## src/rtl/mul_pkg.sv

```systemverilog
// Shared types and constants for the sequential shift-add multiplier.
package mul_pkg;

    typedef enum logic [1:0] {
        IDLE = 2'd0,
        BUSY = 2'd1,
        DONE = 2'd2
    } state_e;

    localparam logic MODE_UNSIGNED = 1'b0;
    localparam logic MODE_SIGNED   = 1'b1;

endpackage

```

## src/rtl/mul_sign_mag.sv

```systemverilog
// Splits an operand into magnitude and sign; in unsigned mode the value passes through.
module mul_sign_mag #(
    parameter int WIDTH = 6
) (
    input  logic [WIDTH-1:0] value,
    input  logic             signed_mode,
    output logic [WIDTH-1:0] magnitude,
    output logic             sign
);

    assign sign      = signed_mode & value[WIDTH-1];
    // The most-negative value negates to itself, which read unsigned is 2^(WIDTH-1).
    assign magnitude = sign ? -value : value;

endmodule

```

## src/rtl/seq_mul.sv

```systemverilog
// Iterative shift-add multiplier: one multiplier bit per clock, signed via sign-magnitude.
module seq_mul
    import mul_pkg::*;
#(
    parameter int WIDTH = 6
) (
    input  logic               clk,
    input  logic               rst_n,
    input  logic               start,
    output logic               in_ready,
    input  logic [WIDTH-1:0]   a,
    input  logic [WIDTH-1:0]   b,
    input  logic               sel,
    output logic               out_valid,
    input  logic               out_ready,
    output logic [2*WIDTH-1:0] out,
    output logic               busy
);

    localparam int CNT_W = $clog2(WIDTH + 1);
    localparam int PW    = 2 * WIDTH;

    state_e             state_q, state_d;
    logic [WIDTH-1:0]   a_mag_q, a_mag_d;
    logic [WIDTH-1:0]   b_mag_q, b_mag_d;
    logic               neg_q, neg_d;
    logic [PW-1:0]      acc_q, acc_d;
    logic [CNT_W-1:0]   cnt_q, cnt_d;
    logic [PW-1:0]      out_q, out_d;
    logic               out_valid_q, out_valid_d;

    logic               signed_mode;
    logic [WIDTH-1:0]   a_mag, b_mag;
    logic               a_sign, b_sign;
    logic [WIDTH-1:0]   b_shift;
    logic [PW-1:0]      addend;
    logic [PW-1:0]      acc_sum;

    assign signed_mode = (sel == MODE_SIGNED);

    mul_sign_mag #(.WIDTH(WIDTH)) u_mag_a (
        .value       (a),
        .signed_mode (signed_mode),
        .magnitude   (a_mag),
        .sign        (a_sign)
    );

    mul_sign_mag #(.WIDTH(WIDTH)) u_mag_b (
        .value       (b),
        .signed_mode (signed_mode),
        .magnitude   (b_mag),
        .sign        (b_sign)
    );

    always_comb begin
        state_d     = state_q;
        a_mag_d     = a_mag_q;
        b_mag_d     = b_mag_q;
        neg_d       = neg_q;
        acc_d       = acc_q;
        cnt_d       = cnt_q;
        out_d       = out_q;
        out_valid_d = out_valid_q;

        // Shifting instead of bit-indexing keeps the select in range for any WIDTH.
        b_shift = b_mag_q >> cnt_q;
        addend  = b_shift[0] ? ({{WIDTH{1'b0}}, a_mag_q} << cnt_q) : '0;
        acc_sum = acc_q + addend;

        case (state_q)
            IDLE: begin
                if (start) begin
                    a_mag_d = a_mag;
                    b_mag_d = b_mag;
                    neg_d   = a_sign ^ b_sign;
                    acc_d   = '0;
                    cnt_d   = '0;
                    state_d = BUSY;
                end
            end
            BUSY: begin
                acc_d = acc_sum;
                cnt_d = cnt_q + CNT_W'(1);
                if (cnt_q == CNT_W'(WIDTH - 1)) begin
                    out_d       = neg_q ? -acc_sum : acc_sum;
                    out_valid_d = 1'b1;
                    state_d     = DONE;
                end
            end
            DONE: begin
                if (out_ready) begin
                    out_valid_d = 1'b0;
                    state_d     = IDLE;
                end
            end
            default: begin
                state_d = IDLE;
            end
        endcase
    end

    always_ff @(posedge clk or negedge rst_n) begin
        if (!rst_n) begin
            state_q     <= IDLE;
            a_mag_q     <= '0;
            b_mag_q     <= '0;
            neg_q       <= 1'b0;
            acc_q       <= '0;
            cnt_q       <= '0;
            out_q       <= '0;
            out_valid_q <= 1'b0;
        end else begin
            state_q     <= state_d;
            a_mag_q     <= a_mag_d;
            b_mag_q     <= b_mag_d;
            neg_q       <= neg_d;
            acc_q       <= acc_d;
            cnt_q       <= cnt_d;
            out_q       <= out_d;
            out_valid_q <= out_valid_d;
        end
    end

    assign in_ready  = (state_q == IDLE);
    assign busy      = (state_q == BUSY);
    assign out       = out_q;
    assign out_valid = out_valid_q;

endmodule

```

## config.mk

```make
export PLATFORM = asap7
export DESIGN_NAME = seq_mul
export DESIGN_NICKNAME = d
export VERILOG_FILES = /design/src/rtl/mul_pkg.sv /design/src/rtl/mul_sign_mag.sv /design/src/rtl/seq_mul.sv
export SDC_FILE = /design/constraint.sdc
export NUM_CORES = 1
export LEC_CHECK = 0
export BUFFER_PORTS_ARGS = -buffer_cell BUFx2_ASAP7_75t_R
export CORE_MARGIN = 2
export CORE_UTILIZATION = 41
export CORNER = BC
export DETAILED_ROUTE_END_ITERATION = 16
export HOLD_SLACK_MARGIN = 15.0
export PLACE_DENSITY = 0.64
export SYNTH_ARGS = -nofsm -noshare
export SYNTH_HDL_FRONTEND = slang
export SYNTH_HIERARCHICAL = 1
export SYNTH_MINIMUM_KEEP_SIZE = 0
export SYNTH_SLANG_ARGS = --single-unit
```

## constraint.sdc

```tcl
# times in ps, capacitances in fF
create_clock -name clk -period 319 [get_ports clk]
set_input_delay 15.95 -clock clk [delete_from_list [all_inputs] [get_ports clk]]
set_output_delay 15.95 -clock clk [all_outputs]
set_load 1 [all_outputs]
```

==> Word-level counts from Yosys, hierarchy flattened <==
Cells that the tools add are included.
{ "totals": {"out_inout_bits": 15, "ff_bits": 43, "elab_cells": 47, "input_bits": 17} }
{ "classes": {"reduce_logical": 8, "bitwise": 3, "shifts": 2, "n_eq_ne": 6, "n_addsub": 5, "muxes": 15} }
{ "op_table": {"columns": ["operator", "count"], "rows": [
  ["12-bit 2-to-1 mux", 3],
  ["12-bit case mux with 2 select lines", 1],
  ["12-bit adder", 1],
  ["6-bit 2-to-1 mux", 2],
  ["12-bit negation", 1],
  ["6-bit negation", 2],
  ["6-bit by 3-bit left shift with 12-bit output", 1],
  ["2-bit 2-to-1 mux", 3],
  ["2-bit case mux with 3 select lines", 1],
  ["3-bit case mux with 2 select lines", 1],
  ["2-bit AND reduction", 3],
  ["3-bit AND reduction", 2],
  ["6-bit by 3-bit right shift with 1-bit output", 1],
  ["2-bit inequality test, second input constant", 2],
  ["2-bit nonzero test", 2],
  ["3-bit by 1-bit adder with 3-bit output, second input constant", 1],
  ["3-bit == test, second input constant", 1],
  ["3-bit 2-to-1 mux", 1],
  ["1-bit bitwise AND", 2],
  ["2-bit by 1-bit == test with 1-bit output, second input constant", 1],
  ["2-bit == test, second input constant", 1],
  ["2-bit zero test", 1],
  ["1-bit 2-to-1 mux", 2],
  ["2-bit by 1-bit inequality test with 1-bit output, second input constant", 1],
  ["2 further kinds", 2]
]} }

==> Depth between registers and ports, before layout <==
{ "logic_depth": {"depth_word": 5, "depth_mapped": 14, "depth_no_buf": 12} }

==> By module <==
Netlist, hierarchy kept.
{ "by_module_without_submodules": {"columns": ["module", "area_per_inst_um2", "cells_each", "seq_area_each_um2", "instances"], "rows": [
  ["seq_mul", 50.359, 373, 16.300, 1],
  ["mul_sign_mag", 1.648, 14, 0.000, 2]
]} }

==> Least setup slack after synthesis <==
No wires, ideal clock.
{ "synth_path": {"path_kind": "reg2reg", "startpoint": "reg cnt_q[1]", "endpoint": "reg out_q[11], in the netlist out[11]", "synth_period_minus_slack_ps": 351.1, "t_required_ps": 304.3, "path_stages_with_launch": 14, "setup_ps": 14.7, "t_arrival_ps": 336.4, "slack_ps": -32.1, "n_path_buf": 1, "cell_sequence": "DFFASRHQNx1 INVx2 BUFx2 AO211x2 AOI221x1 OR3x1 OA211x2 OA211x2 OA31x2 XNOR2x2 AND3x1 AO31x2 XNOR2x1 OA21x2"} }
{ "synth_between": {"elab_chain_len": 5, "word_cells_on_any_way": 8, "classes_between": "add/sub (2); eq/ne (1); shift (2); mux (2); reduce/logical (1)"} }
{ "synth_rtl": {"columns": ["element", "line_no", "rtl"], "rows": [
  ["from (decl)", "seq_mul.sv:28", "logic [CNT_W-1:0] cnt_q, cnt_d;"],
  ["from (signal assigned)", "seq_mul.sv:118", "cnt_q <= cnt_d;"],
  ["6-bit by 3-bit left shift with 12-bit output / 6-bit by 3-bit right shift with 1-bit output (equally long branches)", "seq_mul.sv:67, seq_mul.sv:66", null],
  ["12-bit 2-to-1 mux", "seq_mul.sv:67", "addend = b_shift[0] ? ({{WIDTH{1'b0}}, a_mag_q} << cnt_q) : '0;"],
  ["12-bit adder", "seq_mul.sv:68", "acc_sum = acc_q + addend;"],
  ["12-bit negation", "seq_mul.sv:85", "out_d = neg_q ? -acc_sum : acc_sum;"],
  ["12-bit 2-to-1 mux", "seq_mul.sv:85", null],
  ["to (signal assigned)", "seq_mul.sv:119", "out_q <= out_d;"],
  ["to (decl)", "seq_mul.sv:29", "logic [PW-1:0] out_q, out_d;"]
]} }
Parallel ways exist; a longest one is shown, timed or not.
A chain may end at the register's enable or synchronous reset.

==> Worst setup path after layout <==
Same ends and word-level chain as after synthesis.

==> flow_summary.json <==
{
  "cts_buffers": 5,
  "cp_max_fo": 17,
  "p_seq_share_pct": 17.9,
  "ys_seq_area_share_pct": 30.38,
  "io_pins": 32,
  "vias": 4322,
  "hp-class": "primary input to register",
  "io_buffers": 31,
  "synth_flop_cell": "DFFASRHQNx1",
  "cp.arrival_ps": 383,
  "syn2layout_area_growth_pct": 31.69,
  "numClockSinks": 43,
  "wl_um": 1165,
  "clk_latency_ps": 44,
  "intPower_mw": 1.337,
  "dpl.hpwl_um": 875.4,
  "power_density_nw_per_um2": 31600,
  "end_kind": "register",
  "use_m3_pct": 13.46,
  "reg2reg_depth": 14,
  "whs_path_depth": 4,
  "grt_pass1_wl_um": 1900,
  "htreeDepth": 2,
  "async_flop_share_pct": 100.0,
  "dp.cells": 614,
  "setup_tns_ps": -144.6,
  "worst_pin_slew_ps": 92.21,
  "violations": "setup timing",
  "globalplace.congestion": 0.5579,
  "final_common_cell": "BUFx3",
  "grt-ovfl-total": 0,
  "grt_pass1_vias": 4117,
  "drtIter0Drc": 123,
  "ant_nets": 0,
  "drv_cap": 0,
  "drv_slew": 0,
  "final_cell_mix": "BUFx3 (78), BUFx2 (72), DFFASRHQNx1 (43), TIEHIx1 (43), AO21x1 (41)",
  "switching_share_pct": 40.10,
  "grt_util_all_layers_pct": 5.932,
  "finalPower_mw": 2.232,
  "critPathKind": "register to register",
  "p_switching_mw": 0.8951,
  "core_region_area_um2": 125.5,
  "clk_pin_slew_worst_paths_ps": 18,
  "netlist_area_um2": 53.65,
  "power_frac_comb_pct": 76.0,
  "die_width_um": 15.44,
  "fin_cells": 667,
  "dpl-instance-area_um2": 65.79,
  "cts_tree": "done",
  "fin_crit_sh_pct": 110.0,
  "synth_seq_cells": 43,
  "critPathLaunchType": "register",
  "period_needed_ps": 350.8,
  "max_slew_margin_pct": 71.19,
  "ys_types": 43,
  "viasPerCell": 6.480,
  "gr-usage-m4_pct": 1.317,
  "ir_worst_vdd_mv": 6.518,
  "clock_power_share_pct": 6.1,
  "cts_buffer_depth": 2,
  "final_hold_viol_count": 0,
  "power_leakage_nw": 42.12,
  "post_drt_wl_per_cell_um": 1.747,
  "status": "finished, violations left",
  "clock.fmax_ghz": 2.850,
  "core.rowCount": 41,
  "drive_gt1_share_pct": 49.06,
  "dr.pass1.iters": 4,
  "diodes": 0,
  "globalRoute.busiestLayer": "M3",
  "clock_skew_ps": 3.403,
  "final.setup.worst_slack_ps": -31.85,
  "rsz0062_at_grt": "true",
  "nets": 601,
  "remaining_drc_errors": 0,
  "holdWs_ps": 17.32,
  "die_height_um": 15.44,
  "die_area_um2": 238.4,
  "synth_area_per_cell_um2": 0.1338,
  "yosys_warnings": 34,
  "grt_start_max_net_pins": 29,
  "start_util_pct": 42.74,
  "crit_required_ps": 351,
  "root_buffer": "BUFx4",
  "stdcell_area_um2": 70.65,
  "finalSetupViolations": 9,
  "use_m2_pct": 11.94,
  "synth_cells": 401
}
-- metrics by stage --
stage | util (%) | worst slack [ps]
6_report | 56.28 | -31.85
5_1_grt | 56.28 | -40.71
4_1_cts | 56.14 | -31.13
3_5_place_dp | 52.40 | -32.76
3_3_place_gp | 52.40 | -29.56
2_1_floorplan | - | -28.94
-- cells by family (layout without fill, tap and decap cells) --
group                    after synthesis  after routing  synth area share (%)
AND/OR/NAND/NOR                      134            134                 22.91
other                                  1             43               0.08152
XOR/XNOR                              32             32                 9.728
flip-flops                            43             43                 30.38
adder cells (fa/ha/maj)                4              4                0.9783
AO/OA/AOI/OAI                        132            132                 29.81
buffers and inverters                 55            197                 6.114
-- layer usage --
| layer | up-vias | wire length, um |
|---|---|---|
| M4 | 28 | 58 |
| M3 | 162 | 630 |
| M7 | - | 0 |
| M1 | 1714 | - |
| M5 | 0 | 33 |
| M6 | 0 | 0 |
| M2 | 2418 | 442 |
-- final cells by class --
class / count / area (um2)
clock buffer: 7 / 0.8165
clock inverter: 1 / 0.08748
fill: 668 / 54.88
inverter: 33 / 1.502
multi-input combinational: 302 / 34.69
sequential: 43 / 16.30
tap: 82 / 2.391
tie: 43 / 1.881
timing repair buffer: 156 / 12.99
-- registers in the layout (all words and copies together), names as in the netlist --
register and flops:
acc_q 12, out 12, a_mag_q 6, b_mag_q 6
cnt_q 3, state_q 2, neg_q 1, out_valid 1
-- final timing paths --
path / startpoint / to / slack (ps)
hold reg to reg: acc_q[5] / acc_q[5] / 40
max in group asynchronous: rst_n / acc_q[7] / 268
setup reg to reg: cnt_q[1] / out[11] / -32
setup / recovery: cnt_q[1] / out[11] / -32
min in group asynchronous: rst_n / b_mag_q[0] / 24
hold / removal: a[1] / a_mag_q[1] / 17
-- synth_stat cells (10+ instances only) --
library cell   n  area share (%)
AND2x2        23             3.7
AND3x1        13             2.1
AO21x1        42             6.8
BUFx2         16             2.2
DFFASRHQNx1   43              30
INVx1         30             2.4
NAND2x1       25             4.1
NOR2x1        29             4.7
OA211x2       11             2.4
OA21x2        21             4.0
OAI21x1       13             2.8
OAI22x1       10             2.7
OR2x2         10             1.6
OR3x1         15             2.4
XNOR2x2       16             4.8
XOR2x2        10             3.0
-- timing repair --
| item | CTS | global route |
|---|---|---|
| endpoints found under the setup margin | 9 | 11 |
| endpoints found under the hold margin | 67 | 0 |
| pin swaps | 4 | 3 |
| hold buffers | 40 | 0 |
| gates resized for setup | 7 | 0 |
| setup buffers | 3 | 2 |
-- worst max-delay path, cell delays in order (launching register included) --
cell         delay [ps]
DFFASRHQNx1          52
BUFx4f               27
AND2x2               21
AO211x2              18
AOI221x1             14
BUFx3                16
OAI21x1              12
OA211x2              31
OA211x2              30
OA31x2               21
XNOR2x2              25
AND3x1               20
AO31x2               17
XNOR2x1              16
OA21x2               16
-- power by group through the flow --
stage               combinational (mW)  clock [mW]  sequential (mW)
floorplan                         1.21           0            0.388
global placement                  1.61           0            0.405
detailed placement                1.62           0            0.407
CTS                               1.68       0.138            0.401
global route                      1.76       0.145            0.407
finish                            1.70       0.136            0.400
No activity file was read; power rests on OpenSTA's default activity.
